<file path="src/rtl/cpu_dma_tx_watchdog_pkg.sv">
// rtl/cpu_dma_tx_watchdog_pkg.sv - shared states, defaults and width helper for the CPU DMA TX watchdog
package cpu_dma_tx_watchdog_pkg;

    localparam int DEFAULT_TX_WATCHDOG_TIMEOUT = 125000;
    localparam int DEFAULT_FLUSH_CYCLES        = 16;

    typedef enum logic [1:0] {
        CPU_DMA_WD_IDLE   = 2'd0,
        CPU_DMA_WD_ACTIVE = 2'd1,
        CPU_DMA_WD_FLUSH  = 2'd2
    } wd_state_t;

    // Bits needed to hold values 0 .. value-1 (ceil log2), never less than 1.
    function automatic int log2(input int value);
        int bits;
        bits = 1;
        for (int i = 1; i < 32; i++) begin
            if ((longint'(1) << i) < longint'(value)) begin
                bits = i + 1;
            end
        end
        return bits;
    endfunction

endpackage

</file>
<file path="src/rtl/cpu_dma_tx_watchdog_if.sv">
// rtl/cpu_dma_tx_watchdog_if.sv - DMA TX handshake and watchdog status bundle
// Optional max-stall signals exist only with CPU_DMA_TX_WD_MAX_STALL_EN defined.
interface cpu_dma_tx_watchdog_if
    import cpu_dma_tx_watchdog_pkg::*;
#(
    parameter int CNT_WIDTH = log2(DEFAULT_TX_WATCHDOG_TIMEOUT + 1)
);
    logic                 wd_enable;
    logic                 dma_tx_start;
    logic                 dma_tx_data_vld;
    logic                 dma_tx_eop;
    logic                 tx_timeout;
    logic                 tx_flush;
    logic                 tx_busy;
    logic [CNT_WIDTH-1:0] stall_cnt;
`ifdef CPU_DMA_TX_WD_MAX_STALL_EN
    logic                 max_stall_clr;
    logic [CNT_WIDTH-1:0] max_stall;

    modport master (
        output wd_enable, dma_tx_start, dma_tx_data_vld, dma_tx_eop, max_stall_clr,
        input  tx_timeout, tx_flush, tx_busy, stall_cnt, max_stall
    );
    modport slave (
        input  wd_enable, dma_tx_start, dma_tx_data_vld, dma_tx_eop, max_stall_clr,
        output tx_timeout, tx_flush, tx_busy, stall_cnt, max_stall
    );
`else
    modport master (
        output wd_enable, dma_tx_start, dma_tx_data_vld, dma_tx_eop,
        input  tx_timeout, tx_flush, tx_busy, stall_cnt
    );
    modport slave (
        input  wd_enable, dma_tx_start, dma_tx_data_vld, dma_tx_eop,
        output tx_timeout, tx_flush, tx_busy, stall_cnt
    );
`endif
endinterface

</file>
<file path="src/rtl/cpu_dma_wd_counter.sv">
// rtl/cpu_dma_wd_counter.sv - saturating up-counter with clear priority and terminal-count flag
module cpu_dma_wd_counter #(
    parameter int WIDTH = 4,
    parameter int MAX   = 15
) (
    input  logic             clk,
    input  logic             reset_n,
    input  logic             clr,
    input  logic             inc,
    output logic [WIDTH-1:0] cnt,
    output logic             tc
);
    localparam logic [WIDTH-1:0] MAX_VAL = WIDTH'(MAX);

    always_ff @(posedge clk or negedge reset_n) begin
        if (!reset_n) begin
            cnt <= '0;
        end else if (clr) begin
            cnt <= '0;
        end else if (inc && (cnt != MAX_VAL)) begin
            cnt <= cnt + 1'b1;
        end
    end

    assign tc = (cnt == MAX_VAL);

endmodule

</file>
<file path="src/rtl/cpu_dma_tx_watchdog.sv">
// rtl/cpu_dma_tx_watchdog.sv - per-queue CPU DMA TX stall watchdog with timeout pulse and flush window
// Define CPU_DMA_TX_WD_MAX_STALL_EN to add the max_stall tracker and its clear input.
module cpu_dma_tx_watchdog
    import cpu_dma_tx_watchdog_pkg::*;
#(
    parameter int TX_WATCHDOG_TIMEOUT = DEFAULT_TX_WATCHDOG_TIMEOUT,
    parameter int FLUSH_CYCLES        = DEFAULT_FLUSH_CYCLES
) (
    input logic                  clk,
    input logic                  reset_n,
    cpu_dma_tx_watchdog_if.slave bus
);
    localparam int CNT_WIDTH  = log2(TX_WATCHDOG_TIMEOUT + 1);
    localparam int FCNT_WIDTH = log2(FLUSH_CYCLES + 1);

    wd_state_t             state;
    wd_state_t             state_nxt;
    logic [CNT_WIDTH-1:0]  stall_cnt;
    logic                  stall_tc;
    logic                  stall_clr;
    logic [FCNT_WIDTH-1:0] flush_cnt_unused;
    logic                  flush_tc;
    logic                  timeout_nxt;
    logic                  timeout_q;
    logic                  flush_q;
    logic                  busy_q;

    cpu_dma_wd_counter #(.WIDTH(CNT_WIDTH), .MAX(TX_WATCHDOG_TIMEOUT - 1)) u_stall_cnt (
        .clk     (clk),
        .reset_n (reset_n),
        .clr     (stall_clr),
        .inc     (1'b1),
        .cnt     (stall_cnt),
        .tc      (stall_tc)
    );

    // Runs only while in FLUSH; its terminal count ends the flush window.
    cpu_dma_wd_counter #(.WIDTH(FCNT_WIDTH), .MAX(FLUSH_CYCLES - 1)) u_flush_cnt (
        .clk     (clk),
        .reset_n (reset_n),
        .clr     (state != CPU_DMA_WD_FLUSH),
        .inc     (1'b1),
        .cnt     (flush_cnt_unused),
        .tc      (flush_tc)
    );

    always_comb begin
        state_nxt   = state;
        stall_clr   = 1'b1;
        timeout_nxt = 1'b0;
        case (state)
            CPU_DMA_WD_IDLE: begin
                if (bus.dma_tx_start && bus.dma_tx_data_vld && bus.wd_enable && !bus.dma_tx_eop) begin
                    state_nxt = CPU_DMA_WD_ACTIVE;
                end
            end
            CPU_DMA_WD_ACTIVE: begin
                // Enable loss and eop end tracking; any word or restart keeps the counter cleared.
                if (!bus.wd_enable || (bus.dma_tx_data_vld && bus.dma_tx_eop)) begin
                    state_nxt = CPU_DMA_WD_IDLE;
                end else if (!(bus.dma_tx_data_vld || bus.dma_tx_start)) begin
                    if (stall_tc) begin
                        state_nxt   = CPU_DMA_WD_FLUSH;
                        timeout_nxt = 1'b1;
                    end else begin
                        stall_clr = 1'b0;
                    end
                end
            end
            CPU_DMA_WD_FLUSH: begin
                if (flush_tc) begin
                    state_nxt = CPU_DMA_WD_IDLE;
                end
            end
            default: state_nxt = CPU_DMA_WD_IDLE;
        endcase
    end

    always_ff @(posedge clk or negedge reset_n) begin
        if (!reset_n) begin
            state     <= CPU_DMA_WD_IDLE;
            timeout_q <= 1'b0;
            flush_q   <= 1'b0;
            busy_q    <= 1'b0;
        end else begin
            state     <= state_nxt;
            timeout_q <= timeout_nxt;
            flush_q   <= (state_nxt == CPU_DMA_WD_FLUSH);
            busy_q    <= (state_nxt == CPU_DMA_WD_ACTIVE);
        end
    end

    assign bus.tx_timeout = timeout_q;
    assign bus.tx_flush   = flush_q;
    assign bus.tx_busy    = busy_q;
    assign bus.stall_cnt  = stall_cnt;

`ifdef CPU_DMA_TX_WD_MAX_STALL_EN
    logic [CNT_WIDTH-1:0] max_stall_q;

    always_ff @(posedge clk or negedge reset_n) begin
        if (!reset_n) begin
            max_stall_q <= '0;
        end else if (bus.max_stall_clr) begin
            max_stall_q <= '0;
        end else if ((state == CPU_DMA_WD_ACTIVE) && (stall_cnt > max_stall_q)) begin
            max_stall_q <= stall_cnt;
        end
    end

    assign bus.max_stall = max_stall_q;
`endif

endmodule

</file>
<file path="src/flat_wrapper.sv">
// flat-port wrapper written by rule: the top's interface ports become plain ports
module cpu_dma_tx_watchdog_flat import cpu_dma_tx_watchdog_pkg::*;
#(
    parameter int TX_WATCHDOG_TIMEOUT = DEFAULT_TX_WATCHDOG_TIMEOUT,
    parameter int FLUSH_CYCLES        = DEFAULT_FLUSH_CYCLES
)
  (clk, reset_n, bus_wd_enable, bus_dma_tx_start, bus_dma_tx_data_vld, bus_dma_tx_eop, bus_tx_timeout, bus_tx_flush, bus_tx_busy, bus_stall_cnt);
  cpu_dma_tx_watchdog_if #(.CNT_WIDTH((log2((16) + 1)))) bus_i ();
  input logic clk;
  input logic reset_n;
  input wire logic [$bits(bus_i.wd_enable)-1:0] bus_wd_enable;
  input wire logic [$bits(bus_i.dma_tx_start)-1:0] bus_dma_tx_start;
  input wire logic [$bits(bus_i.dma_tx_data_vld)-1:0] bus_dma_tx_data_vld;
  input wire logic [$bits(bus_i.dma_tx_eop)-1:0] bus_dma_tx_eop;
  output wire logic [$bits(bus_i.tx_timeout)-1:0] bus_tx_timeout;
  output wire logic [$bits(bus_i.tx_flush)-1:0] bus_tx_flush;
  output wire logic [$bits(bus_i.tx_busy)-1:0] bus_tx_busy;
  output wire logic [$bits(bus_i.stall_cnt)-1:0] bus_stall_cnt;
  assign bus_i.wd_enable = bus_wd_enable;
  assign bus_i.dma_tx_start = bus_dma_tx_start;
  assign bus_i.dma_tx_data_vld = bus_dma_tx_data_vld;
  assign bus_i.dma_tx_eop = bus_dma_tx_eop;
  assign bus_tx_timeout = bus_i.tx_timeout;
  assign bus_tx_flush = bus_i.tx_flush;
  assign bus_tx_busy = bus_i.tx_busy;
  assign bus_stall_cnt = bus_i.stall_cnt;
  cpu_dma_tx_watchdog #(.TX_WATCHDOG_TIMEOUT(TX_WATCHDOG_TIMEOUT), .FLUSH_CYCLES(FLUSH_CYCLES)) u_core (.clk(clk), .reset_n(reset_n), .bus(bus_i));
endmodule
</file>
<file path="config.mk">
export PLATFORM = ihp-sg13g2
export DESIGN_NAME = cpu_dma_tx_watchdog_flat
export DESIGN_NICKNAME = d
export VERILOG_FILES = /design/src/rtl/cpu_dma_tx_watchdog_pkg.sv /design/src/rtl/cpu_dma_tx_watchdog_if.sv /design/src/rtl/cpu_dma_wd_counter.sv /design/src/rtl/cpu_dma_tx_watchdog.sv /design/src/flat_wrapper.sv
export SDC_FILE = /design/constraint.sdc
export NUM_CORES = 1
export LEC_CHECK = 0
export BUFFER_PORTS_ARGS = -buffer_cell sg13g2_buf_2
export CAP_MARGIN = 20
export CORE_UTILIZATION = 56
export CTS_CLUSTER_DIAMETER = 120
export DETAILED_ROUTE_END_ITERATION = 16
export GPL_TIMING_DRIVEN = 0
export PLACE_DENSITY = 0.87
export SLEW_MARGIN = 15
export SYNTH_ARGS = -nofsm -noshare
export SYNTH_HDL_FRONTEND = slang
export SYNTH_SLANG_ARGS = --single-unit
</file>
<file path="constraint.sdc">
create_clock -name clk -period 1.3 [get_ports clk]
set_input_delay 0 -clock clk [delete_from_list [all_inputs] [get_ports clk]]
set_output_delay 0 -clock clk [all_outputs]
set_load 0.1 [all_outputs]
</file>
<file path="ihp-sg13g2_excerpts/config.mk">
# From ihp-sg13g2/config.mk (excerpt)
# The design's config.mk overrides what is set with ?=.
export DONT_USE_CELLS += \
sg13g2_lgcp_1 \
sg13g2_sighold \
sg13g2_slgcp_1 \
sg13g2_dfrbp_2
export MIN_ROUTING_LAYER    ?= Metal2
export MAX_ROUTING_LAYER    ?= Metal5
</file>
<file path="ihp-sg13g2_excerpts/tech.lef">
# From ihp-sg13g2/lef/sg13g2_tech.lef (excerpt)
LAYER Metal2
  TYPE ROUTING ;
  DIRECTION VERTICAL ;
  PITCH 0.48 ;
  WIDTH 0.20 ;
END Metal2
LAYER Metal3
  TYPE ROUTING ;
  DIRECTION HORIZONTAL ;
  PITCH 0.42 ;
  WIDTH 0.20 ;
END Metal3
LAYER Metal4
  TYPE ROUTING ;
  DIRECTION VERTICAL ;
  PITCH 0.48 ;
  WIDTH 0.20 ;
END Metal4
LAYER Metal5
  TYPE ROUTING ;
  DIRECTION HORIZONTAL ;
  PITCH 0.42 ;
  WIDTH 0.20 ;
END Metal5
# From ihp-sg13g2/lef/sg13g2_stdcell.lef (excerpt)
SITE CoreSite
  CLASS CORE ;
  SIZE 0.48 BY 3.78 ;
END CoreSite
</file>
<file path="ihp-sg13g2_excerpts/setRC.tcl">
# From ihp-sg13g2/setRC.tcl (excerpt)
# Resistance in kohm and capacitance in pF, per um of wire. Final timing uses extracted values instead.
set_layer_rc -layer Metal2 -resistance 2.53519E-03 -capacitance 1.69121E-04
set_layer_rc -layer Metal3 -resistance 1.54329E-03 -capacitance 1.82832E-04
set_layer_rc -layer Metal4 -resistance 6.31424E-04 -capacitance 1.66454E-04
set_layer_rc -layer Metal5 -resistance 6.84051E-04 -capacitance 8.57431E-05
set_wire_rc -signal -resistance 2.07259E-03 -capacitance 1.73072E-04
set_wire_rc -clock -resistance 2.48603E-03 -capacitance 1.44812E-04
</file>
<file path="ihp-sg13g2_excerpts/cells.lib">
/* An excerpt, not the whole library; the values are those that the flow read. Cells: for some kinds
   of gate, the type with the most total area after synthesis (run 1). Some cells of the worst setup
   path after synthesis (run 1) are included. Delay tables are given for some arcs of that path, cut
   to the rows and columns near its slews and loads. Where several tables fit an arc's edges, the
   slowest sets its delay; tables that set no delay on this path are left out. Everything else is
   left out. */
/* ihp-sg13g2/lib/sg13g2_stdcell_typ_1p20V_25C.lib */
library (sg13g2_stdcell_typ_1p20V_25C) {
  delay_model : table_lookup;
  capacitive_load_unit (1,pf);
  leakage_power_unit : "1pW";
  time_unit : "1ns";
  voltage_unit : "1V";
  input_threshold_pct_fall : 50;
  input_threshold_pct_rise : 50;
  nom_temperature : 25;
  nom_voltage : 1.2;
  output_threshold_pct_fall : 50;
  output_threshold_pct_rise : 50;
  slew_lower_threshold_pct_fall : 20;
  slew_lower_threshold_pct_rise : 20;
  slew_upper_threshold_pct_fall : 80;
  slew_upper_threshold_pct_rise : 80;
  operating_conditions (sg13g2_stdcell_typ_1p20V_25C) {
    process : 1;
    temperature : 25;
    voltage : 1.2;
  }
  lu_table_template (TIMING_DELAY_7x7ds1) {
    variable_1 : input_net_transition;
    variable_2 : total_output_net_capacitance;
  }
  cell (sg13g2_a21oi_1) {
    area : 9.072;
    cell_leakage_power : 114.477;
    pin (Y) {
      direction : "output";
      function : "!((A1*A2)+B1)";
    }
    pin (A1) {
      direction : "input";
      capacitance : 0.00301392;
    }
    pin (A2) {
      direction : "input";
      capacitance : 0.00304949;
    }
    pin (B1) {
      direction : "input";
      capacitance : 0.00287829;
    }
  }
  cell (sg13g2_and3_1) {
    area : 12.7008;
    pin (X) {
      direction : "output";
      function : "(A*B*C)";
      timing () {
        related_pin : "C";
        timing_sense : positive_unate;
        timing_type : combinational;
        cell_rise (TIMING_DELAY_7x7ds1) {
          index_1 ("0.0966, 0.174");
          index_2 ("0.001, 0.0234");
          values ( \
            "0.132, 0.208011", \
            "0.152779, 0.230248" \
          );
        }
      }
    }
    pin (A) {
      direction : "input";
      capacitance : 0.00253572;
    }
    pin (B) {
      direction : "input";
      capacitance : 0.00251441;
    }
    pin (C) {
      direction : "input";
      capacitance : 0.00252248;
    }
  }
  cell (sg13g2_buf_8) {
    area : 23.5872;
    pin (X) {
      direction : "output";
      function : "A";
      timing () {
        related_pin : "A";
        timing_sense : positive_unate;
        timing_type : combinational;
        cell_fall (TIMING_DELAY_7x7ds1) {
          index_1 ("0.0966, 0.174, 0.3294");
          index_2 ("0.001, 0.1872");
          values ( \
            "0.100198, 0.166951", \
            "0.124937, 0.193854", \
            "0.160674, 0.234479" \
          );
        }
      }
    }
    pin (A) {
      direction : "input";
      capacitance : 0.00856578;
    }
  }
  cell (sg13g2_dfrbpq_1) {
    area : 48.9888;
    cell_leakage_power : 510.516;
    pin (Q) {
      direction : "output";
      function : "IQ";
      timing () {
        related_pin : "CLK";
        timing_sense : non_unate;
        timing_type : rising_edge;
        cell_fall (TIMING_DELAY_7x7ds1) {
          index_1 ("0.0186, 0.0966, 0.174");
          index_2 ("0.108, 0.18, 0.3");
          values ( \
            "0.396453, 0.555453, 0.820278", \
            "0.434144, 0.593605, 0.857955", \
            "0.459339, 0.618299, 0.883161" \
          );
        }
      }
    }
    pin (CLK) {
      direction : "input";
      capacitance : 0.00276968;
    }
    pin (D) {
      direction : "input";
      capacitance : 0.00141962;
    }
    pin (RESET_B) {
      direction : "input";
      capacitance : 0.00508666;
    }
    ff (IQ,IQN) {
      clear : "RESET_B'";
      clocked_on : "CLK";
      next_state : "D";
    }
  }
  cell (sg13g2_nand4_1) {
    area : 10.8864;
    cell_leakage_power : 91.5718;
    pin (Y) {
      direction : "output";
      function : "!(A*B*C*D)";
    }
    pin (A) {
      direction : "input";
      capacitance : 0.00287103;
    }
    pin (B) {
      direction : "input";
      capacitance : 0.00301034;
    }
    pin (C) {
      direction : "input";
      capacitance : 0.00302907;
    }
    pin (D) {
      direction : "input";
      capacitance : 0.00299934;
    }
  }
  cell (sg13g2_nor2_1) {
    area : 7.2576;
    cell_leakage_power : 82.9235;
    pin (Y) {
      direction : "output";
      function : "!(A+B)";
      timing () {
        related_pin : "A";
        timing_sense : negative_unate;
        timing_type : combinational;
        cell_rise (TIMING_DELAY_7x7ds1) {
          index_1 ("0.0186, 0.0966");
          index_2 ("0.001, 0.0234, 0.039");
          values ( \
            "0.0419479, 0.172917, 0.262696", \
            "0.0656106, 0.20404, 0.294121" \
          );
        }
      }
    }
    pin (A) {
      direction : "input";
      capacitance : 0.00304068;
    }
    pin (B) {
      direction : "input";
      capacitance : 0.00291906;
    }
  }
  cell (sg13g2_nor2b_1) {
    area : 9.072;
    pin (Y) {
      direction : "output";
      function : "!(A+!B_N)";
      timing () {
        related_pin : "A";
        timing_sense : negative_unate;
        timing_type : combinational;
        cell_rise (TIMING_DELAY_7x7ds1) {
          index_1 ("0.174, 0.3294, 0.6408, 1.263");
          index_2 ("0.001, 0.0234");
          values ( \
            "0.0706163, 0.236802", \
            "0.0874777, 0.29499", \
            "0.110197, 0.382883", \
            "0.139934, 0.503086" \
          );
        }
      }
    }
    pin (A) {
      direction : "input";
      capacitance : 0.00292348;
    }
    pin (B_N) {
      direction : "input";
      capacitance : 0.00226593;
    }
  }
  cell (sg13g2_o21ai_1) {
    area : 9.072;
    pin (Y) {
      direction : "output";
      function : "!((A1+A2)*B1)";
      timing () {
        related_pin : "B1";
        timing_sense : negative_unate;
        timing_type : combinational;
        when : "(!A1 * A2)";
        cell_fall (TIMING_DELAY_7x7ds1) {
          index_1 ("0.0186, 0.0966, 0.174");
          index_2 ("0.001, 0.0234, 0.039");
          values ( \
            "0.0305325, 0.125421, 0.189685", \
            "0.0513187, 0.164905, 0.230136", \
            "0.0623565, 0.198658, 0.268314" \
          );
        }
      }
    }
    pin (A1) {
      direction : "input";
      capacitance : 0.00337155;
    }
    pin (A2) {
      direction : "input";
      capacitance : 0.0033406;
    }
    pin (B1) {
      direction : "input";
      capacitance : 0.00320963;
    }
  }
  cell (sg13g2_xnor2_1) {
    area : 14.5152;
    cell_leakage_power : 194.767;
    pin (Y) {
      direction : "output";
      function : "!(A^B)";
    }
    pin (A) {
      direction : "input";
      capacitance : 0.00562179;
    }
    pin (B) {
      direction : "input";
      capacitance : 0.00508831;
    }
  }
}
</file>
## Cells and area after synthesis (run 1), for the excerpt's cell types

Cells by type:

| cell | count | total area (um^2) |
|---|---|---|
| dfrbpq_1 | 25 | 1224.7 |
| xnor2_1 | 12 | 174.2 |
| nor2_1 | 22 | 159.7 |
| nand4_1 | 7 | 76.2 |
| a21oi_1 | 8 | 72.6 |
| o21ai_1 | 6 | 54.4 |
| and3_1 | 4 | 50.8 |
| buf_8 | 1 | 23.6 |
| nor2b_1 | 1 | 9.1 |
| types not in the excerpt (15) | 43 | 411.9 |
| total | 129 | 2257.1 |

## Cell delays on the worst setup path before layout (run 1)

No wires, ideal clock.

| launch | value |
|---|---|
| kind | register -> register |
| clock arrival at the launching flip-flop | 0.0000 ns |

Arcs:

| cell | pins | edges | input transition (ns) | load (pF) | arc delay (ns) | arrival at the output (ns) |
|---|---|---|---|---|---|---|
| dfrbpq_1 | CLK -> Q | rise -> fall | 0.0000 | 0.1081 | 0.3876 | 0.3876 |
| nor2b_1 | A -> Y | fall -> rise | 0.3315 | 0.0088 | 0.1602 | 0.5479 |
| and3_1 | C -> X | rise -> rise | 0.1393 | 0.0033 | 0.1514 | 0.6992 |
| o21ai_1 | B1 -> Y | rise -> fall | 0.0467 | 0.0199 | 0.1238 | 0.8230 |
| buf_8 | A -> X | fall -> fall | 0.1345 | 0.0307 | 0.1231 | 0.9462 |
| nor2_1 | A -> Y | fall -> rise | 0.0313 | 0.0014 | 0.0482 | 0.9944 |

| end of the path | value |
|---|---|
| data arrival time | 0.9944 ns |
| data required time | 1.1775 ns |
| slack | 0.1831 ns |

==> impl_metrics.py, run 1 <==
metrics = {
    "synth": {
        "synth_flop_cell": "dfrbpq_1",
        "ys_ff_latch": 25,
        "synth.avg_cell_area_um2": 17.5,
        "synth_cells": 129,
        "syn_nets": 135,
        "synth.top_cells.by_area": "dfrbpq_1 (54%), xnor2_1 (7.7%), nor2_1 (7.1%)",
        "synth.most_common_cell": "dfrbpq_1",
        "synth_commonest_cells": "dfrbpq_1 (25), nor2_1 (22), xnor2_1 (12)",
        "synth_top_cell_area_share_pct": 54.3,
        "yosysTopAreaCell": "dfrbpq_1",
        "yosys_warnings": 1,
        "ys_seq_area_share_pct": 54.3,
        "synth_area_um2": 2260,
        "ys_types": 24,
    },
    "global_routing": {
        "grt_pass1_vias": 977,
        "antenna_found_initial": 0,
        "grt_max_degree": 9,
        "grt_usage_pct": 5.99,
        "grt_pass1_wl_um": 6150,
        "grt_overflow": 0,
    },
    "worst_setup_path": {
        "cp.arrival_ps": 1320,
        "startpoint_type": "register",
        "slowest_stage": "dfrbpq_1",
        "ff2ff_setup_slack_ps": 90,
        "slowest_delay_ps": 260,
        "cp_num_buf_inv": 3,
        "required_ps": 1410,
        "path_cells": "and3_1 > nand4_1 > o21ai_1 > buf_2 > buf_8 > buf_2 > nor2_1",
        "worstSetupPathType": "reg2reg",
        "cp_top_family": "simple AND/OR/NAND/NOR gates",
        "end_kind": "register",
        "crit_path_frequent_cell": "buf_2",
        "critPathMaxFanout": 8,
    },
    "timing": {
        "finalSetupViolCount": 0,
        "drv_fanout": 0,
        "worst_slack_ps": 90.5,
        "final.min_clock_period_ps": 1210,
        "fin_skew_ps": 4.26,
        "report.final.slew_viol_count": 0,
        "max_slew_margin_pct": 90.3,
        "rsz0062_at_grt": "no",
        "fin_hold_ws_ps": 34.0,
        "max_slew.worst_pin.slew_ps": 244,
        "finalHoldViolCount": 0,
        "period_share_pct": 93.0,
        "max_freq_mhz": 827,
    },
    "clocking": {
        "clkTransAtPathRegs_ps": 80,
        "clock_path_buffers": 2,
        "tritoncts": "built",
        "clock-sinks": 25,
        "insertion_delay_ps": 210,
        "clockRootBuffer": "buf_2",
        "numCtsBuffers": 5,
        "htree_levels": 2,
    },
    "floorplanning": {
        "row_count": 16,
        "io_pins": 14,
        "core_um2": 3800,
        "dieHeight_um": 98.5,
        "initial_utilization_pct": 59.4,
        "die_width_um": 98.5,
        "nWellTaps": 0,
        "dieArea_um2": 9700,
    },
    "drt": {
        "num_vias": 1001,
        "metal3_length_um": 1430,
        "vias_per_cell": 6.30,
        "wl_metal2_um": 2150,
        "drt-initial-drc-count": 66,
        "dr.pass1.iters": 4,
        "wl_per_cell_um": 23.3,
        "dr_wl_metal4_um": 121,
        "drc": 0,
        "postRouteAntennaNets": 0,
        "wl_um": 3700,
    },
    "power": {
        "p_per_area_nw_per_um2": 543,
        "peakVddDrop_v": 0.00255,
        "leakage_nw": 90.3,
    },
    "finish": {
        "diodes": 0,
        "final_nets": 164,
        "drive_gt1_share_pct": 15.7,
        "post-route-util_pct": 66.7,
        "areaGrowthSynthToFinish_pct": 12.5,
        "stdcell_area_um2": 2540,
    },
    "outcome": {
        "status": "finished, final reports clean",
    },
    "placement": {
        "io_buffers": 13,
        "postPlaceCellArea_um2": 2410,
        "dp_slack_ps": -132,
        "dp_hpwl_um": 2680,
        "gp_congestion": 0.454,
    },
    "min_path": {
        "hold_class": "in2reg",
    },
    "flow_run": {
        "max-cap-violations": 0,
    },
}
## state kept, by name (all words and copies together), names as in the netlist
register,cells
u_core.u_stall_cnt.cnt,17
u_core.u_flush_cnt.cnt,5
u_core.bus.tx_flush,1
u_core.bus.tx_timeout,1
u_core.state,1
## worst paths after layout
path | end | start | cells past startpoint
min | u_core.state[0] | bus_wd_enable | 4
max | u_core.u_stall_cnt.cnt[9] | u_core.u_stall_cnt.cnt[13] | 7
min reg2reg | u_core.u_stall_cnt.cnt[0] | u_core.u_stall_cnt.cnt[0] | 1
min in group asynchronous | u_core.u_stall_cnt.cnt[5] | reset_n | 2
max reg2reg | u_core.u_stall_cnt.cnt[9] | u_core.u_stall_cnt.cnt[13] | 7
max in group asynchronous | u_core.u_stall_cnt.cnt[4] | reset_n | 3
## layer usage
metal	up-vias	track usage (%)	part of all wire (%)
Metal5	-	0	0
Metal4	0	0	3.3
Metal2	453	17.4	58
Metal1	525	-	-
Metal3	23	7.82	39
## through the flow
stage	total power (W)	TNS, ps	cells
2_1_floorplan	0.00112	0	129
3_3_place_gp	0.00114	0	142
3_5_place_dp	0.00114	-1000	147
4_1_cts	0.00138	0	159
5_1_grt	0.00141	0	159
6_report	0.00138	0	159
## layout by cell type, fill, tap and decap left out, drive strengths merged, types with 2 or more instances in the layout
cell type,synthesis,routed
inv,4,7
o21ai,6,6
nand2b,2,2
nor4,5,5
dlygate4sd3,0,2
and3,4,4
or2,3,3
xnor2,12,12
dfrbpq,25,25
nand2,6,6
a21oi,8,8
nand4,7,7
nor3,3,3
nor2,22,22
nand3b,2,2
nand3,6,6
buf,7,32
xor2,2,2
## report_power, final
group / internal [W] / switching (W)
Clock: 0.0000844 / 0.000169
Sequential: 0.00104 / 0.00000865
Combinational: 0.0000218 / 0.0000506
## kinds of logic (layout without fill, tap and decap cells)
family                 after synthesis  in the layout  synth area share [%]
buffers and inverters               11             41                  3.94
AO/OA/AOI/OAI                       15             15                  6.27
flip-flops                          25             25                  54.3
AND/OR/NAND/NOR                     64             64                  26.5
XOR/XNOR                            14             14                  9.00
## worst min-delay path: stages
cell and delay (ps):
buf_2 60, nor2b_1 80, nand2b_1 40, a221oi_1 40
## final cells by class
type | instances | area (µm²)
Timing Repair Buffer | 22 | 205
Fill cell | 187 | 1260
Clock buffer | 5 | 45.4
Clock inverter | 3 | 16.3
Sequential cell | 25 | 1230
Buffer | 7 | 67.1
Inverter | 4 | 21.8
Multi-Input combinational cell | 93 | 954
## repair_timing
action | CTS | global route
pin swaps | 1 | 1
setup endpoints to repair | 8 | 10
hold buffers | 2 | 0
endpoints found under the hold margin | 1 | 0
setup buffers | 2 | 0
gates resized for setup | 0 | 4
Note: power is estimated with default switching activity, not from simulation.
==> run 2, diff against run 1 <==
--- a/config.mk
+++ b/config.mk
@@ -5,14 +5,16 @@
 export SDC_FILE = /design/constraint.sdc
 export NUM_CORES = 1
 export LEC_CHECK = 0
+export ABC_AREA = 1
 export BUFFER_PORTS_ARGS = -buffer_cell sg13g2_buf_2
 export CAP_MARGIN = 20
 export CORE_UTILIZATION = 56
 export CTS_CLUSTER_DIAMETER = 120
 export DETAILED_ROUTE_END_ITERATION = 16
 export GPL_TIMING_DRIVEN = 0
-export PLACE_DENSITY = 0.87
-export SLEW_MARGIN = 15
+export HOLD_SLACK_MARGIN = 0.1
+export PLACE_DENSITY = 0.88
+export SLEW_MARGIN = 5
 export SYNTH_ARGS = -nofsm -noshare
 export SYNTH_HDL_FRONTEND = slang
 export SYNTH_SLANG_ARGS = --single-unit
==> run 2 against run 1 <==
Net effect:
- the run now ends with negative setup slack unresolved
- total power down 4.1%
- via count grew 7.4%
- flip-flop and latch count is the same
- routed wire length is 3.5% higher
- cell area is 4.1% higher
- non-clock buffer count is 16 higher
- global-route usage is 0.18 points higher
- die area down 2.9%
- clock skew rose by 1.7 ps
- combinational power is 40% lower
- synthesized cell count rose by 7.8%
- maximum frequency is 14% lower
- critical endpoint is now u_core.u_stall_cnt.cnt[14]
==> impl_metrics.py, run 2 <==
metrics = {
    "global_routing": {
        "antenna_found_initial": 0,
        "grt_usage_pct": 6.17,
        "grt_max_degree": 9,
        "grt_pass1_vias": 1049,
        "grt_pass1_wl_um": 6240,
        "grt_overflow": 0,
    },
    "finish": {
        "max_flop_register": "u_core.u_stall_cnt.cnt",
        "final_cell_mix": "nor2_1 (24), buf_1 (24), dfrbpq_1 (21)",
        "areaGrowthSynthToFinish_pct": 22.6,
        "drive_gt1_share_pct": 24.7,
        "fin_cells": 186,
        "final_nets": 191,
        "diodes": 0,
        "largest_reg_flops": 17,
        "reg.largest.list": "u_core.u_stall_cnt.cnt (17), u_core.u_flush_cnt.cnt (5)",
        "stdcell_area_um2": 2640,
    },
    "placement": {
        "io_buffers": 13,
        "dp_hpwl_um": 2620,
        "postPlaceCellArea_um2": 2310,
        "gp_congestion": 0.453,
        "dp_cells": 157,
    },
    "worst_setup_path": {
        "path_cells": "nand2_2 > nor3_2 > nand4_1 > nor3_2 > nand4_1 > nor3_2 > buf_1 > o21ai_1 > nor2_1",
        "worstSetupPathType": "reg2reg",
        "cp_top_family": "simple AND/OR/NAND/NOR gates",
        "reg2reg_to": "u_core.u_stall_cnt.cnt[14]",
        "r2r-start": "u_core.u_stall_cnt.cnt[1]",
        "slowest_stage": "dfrbpq_2",
        "cp.arrival_ps": 1480,
        "critPathMaxFanout": 5,
        "ff2ff_setup_slack_ps": -100,
        "end_kind": "register",
        "cp_num_buf_inv": 1,
        "crit_path_frequent_cell": "nor3_2",
        "slowest_delay_ps": 210,
        "worst_r2r_path_depth": 9,
        "required_ps": 1380,
        "startpoint_type": "register",
    },
    "synth": {
        "synth.most_common_cell": "nor2_1",
        "synth_top_cell_area_share_pct": 56.8,
        "synth.avg_cell_area_um2": 15.5,
        "yosys_warnings": 1,
        "syn_nets": 145,
        "synth_flop_cell": "dfrbpq_1",
        "yosysTopAreaCell": "dfrbpq_1",
        "ys_types": 20,
        "synth_commonest_cells": "nor2_1 (27), dfrbpq_1 (25), inv_1 (19)",
        "ys_ff_latch": 25,
        "synth.top_cells.by_area": "dfrbpq_1 (57%), nor2_1 (9.1%), nor3_1 (5.5%)",
        "synth_cells": 139,
        "synth_area_um2": 2160,
        "ys_seq_area_share_pct": 56.8,
    },
    "timing": {
        "report.final.slew_viol_count": 0,
        "finalSetupViolCount": 5,
        "period_share_pct": 108,
        "max_slew_margin_pct": 90.5,
        "rsz0062_at_grt": "yes",
        "drv_fanout": 0,
        "fin_setup_tns_ps": -300,
        "finalHoldViolCount": 0,
        "fin_skew_ps": 5.92,
        "worst_slack_ps": -98.4,
        "final.min_clock_period_ps": 1400,
        "max_freq_mhz": 715,
        "max_slew.worst_pin.slew_ps": 238,
        "fin_hold_ws_ps": 138,
    },
    "drt": {
        "wl_um": 3830,
        "wl_per_cell_um": 20.6,
        "drt-initial-drc-count": 87,
        "num_vias": 1075,
        "vias_per_cell": 5.78,
        "dr.pass1.iters": 4,
        "postRouteAntennaNets": 0,
        "drc": 0,
    },
    "outcome": {
        "status": "complete, but fails checks",
        "violations": "negative setup slack",
    },
    "floorplanning": {
        "nWellTaps": 0,
        "io_pins": 14,
        "dieArea_um2": 9420,
        "initial_utilization_pct": 58.0,
        "dieHeight_um": 97.0,
        "row_count": 16,
        "die_width_um": 97.0,
        "core_um2": 3720,
    },
    "clocking": {
        "clkTransAtPathRegs_ps": 70,
        "tritoncts": "built",
        "insertion_delay_ps": 200,
        "clock-sinks": 25,
        "numCtsBuffers": 5,
        "clock_path_buffers": 2,
        "clockRootBuffer": "buf_2",
        "htree_levels": 2,
    },
    "power": {
        "p_per_area_nw_per_um2": 500,
        "total_power_w": 0.00132,
        "peakVddDrop_v": 0.00502,
        "leakage_nw": 81.7,
    },
    "flow_run": {
        "max-cap-violations": 0,
    },
    "min_path": {
        "hold_class": "in2async",
    },
}
## run 2: changes by cell type after synthesis, sizes merged, moves of 3 or more
cell,before,now
a21oi,8,1
and2,0,3
and3,4,0
inv,4,19
nand2,6,14
nor2,22,28
nor3,3,16
nor4,5,2
xnor2,12,0
## run 2: cell type report
type,instances,area (µm²)
Clock buffer,5,45.4
Clock inverter,3,16.3
Buffer,6,43.5
Timing Repair Buffer,39,370
Multi-Input combinational cell,89,827
Inverter,19,107
Sequential cell,25,1230
Fill cell,168,1070
## run 2: metrics by stage
step | util (%) | worst slack [ps]
floorplan | - | -53.5
global placement | 61.2 | -229
detailed placement | 62.2 | -250
CTS | 69.2 | -94.3
global route | 71.1 | -223
finish | 71.1 | -98.4
## run 2: repair_timing
item	4_1_cts	5_1_grt
endpoints found under the setup margin	5	15
setup buffers	17	4
gates resized for setup	5	18
hold buffers	4	0
gates cloned	0	0
pin swaps	8	8
hold endpoints to repair	3	0
## run 2: per-layer routing
layer / wire length, µm / track usage [%] / vias up
Metal5: 2 / 0 / -
Metal4: 155 / 0.161 / 2
Metal3: 1490 / 8.24 / 32
Metal2: 2180 / 17.6 / 486
Metal1: - / - / 555
## run 2: power by group
group          internal (W)  switching [W]
Sequential          0.00103     0.00000138
Clock             0.0000844       0.000161
Combinational     0.0000166      0.0000266
## run 2: logic make-up (layout without fill, tap and decap cells)
group | count (synthesis) | in the layout | synth area share [%]
flip-flops | 25 | 25 | 56.8
buffers and inverters | 25 | 72 | 6.82
AND/OR/NAND/NOR | 80 | 80 | 32.5
AO/OA/AOI/OAI | 9 | 9 | 3.87
## run 2: worst max path at each step
stage	startpoint	end	slack, ps	cells after the start
finish	u_core.u_stall_cnt.cnt[1]	u_core.u_stall_cnt.cnt[14]	-100	9
global route	u_core.u_stall_cnt.cnt[1]	u_core.u_stall_cnt.cnt[14]	-220	9
CTS	u_core.u_stall_cnt.cnt[1]	u_core.u_stall_cnt.cnt[16]	-90	9
detailed placement	u_core.u_stall_cnt.cnt[1]	u_core.u_stall_cnt.cnt[16]	-250	9
global placement	u_core.u_stall_cnt.cnt[3]	u_core.u_stall_cnt.cnt[16]	-230	9
floorplan	u_core.u_stall_cnt.cnt[0]	u_core.u_stall_cnt.cnt[15]	-50	9
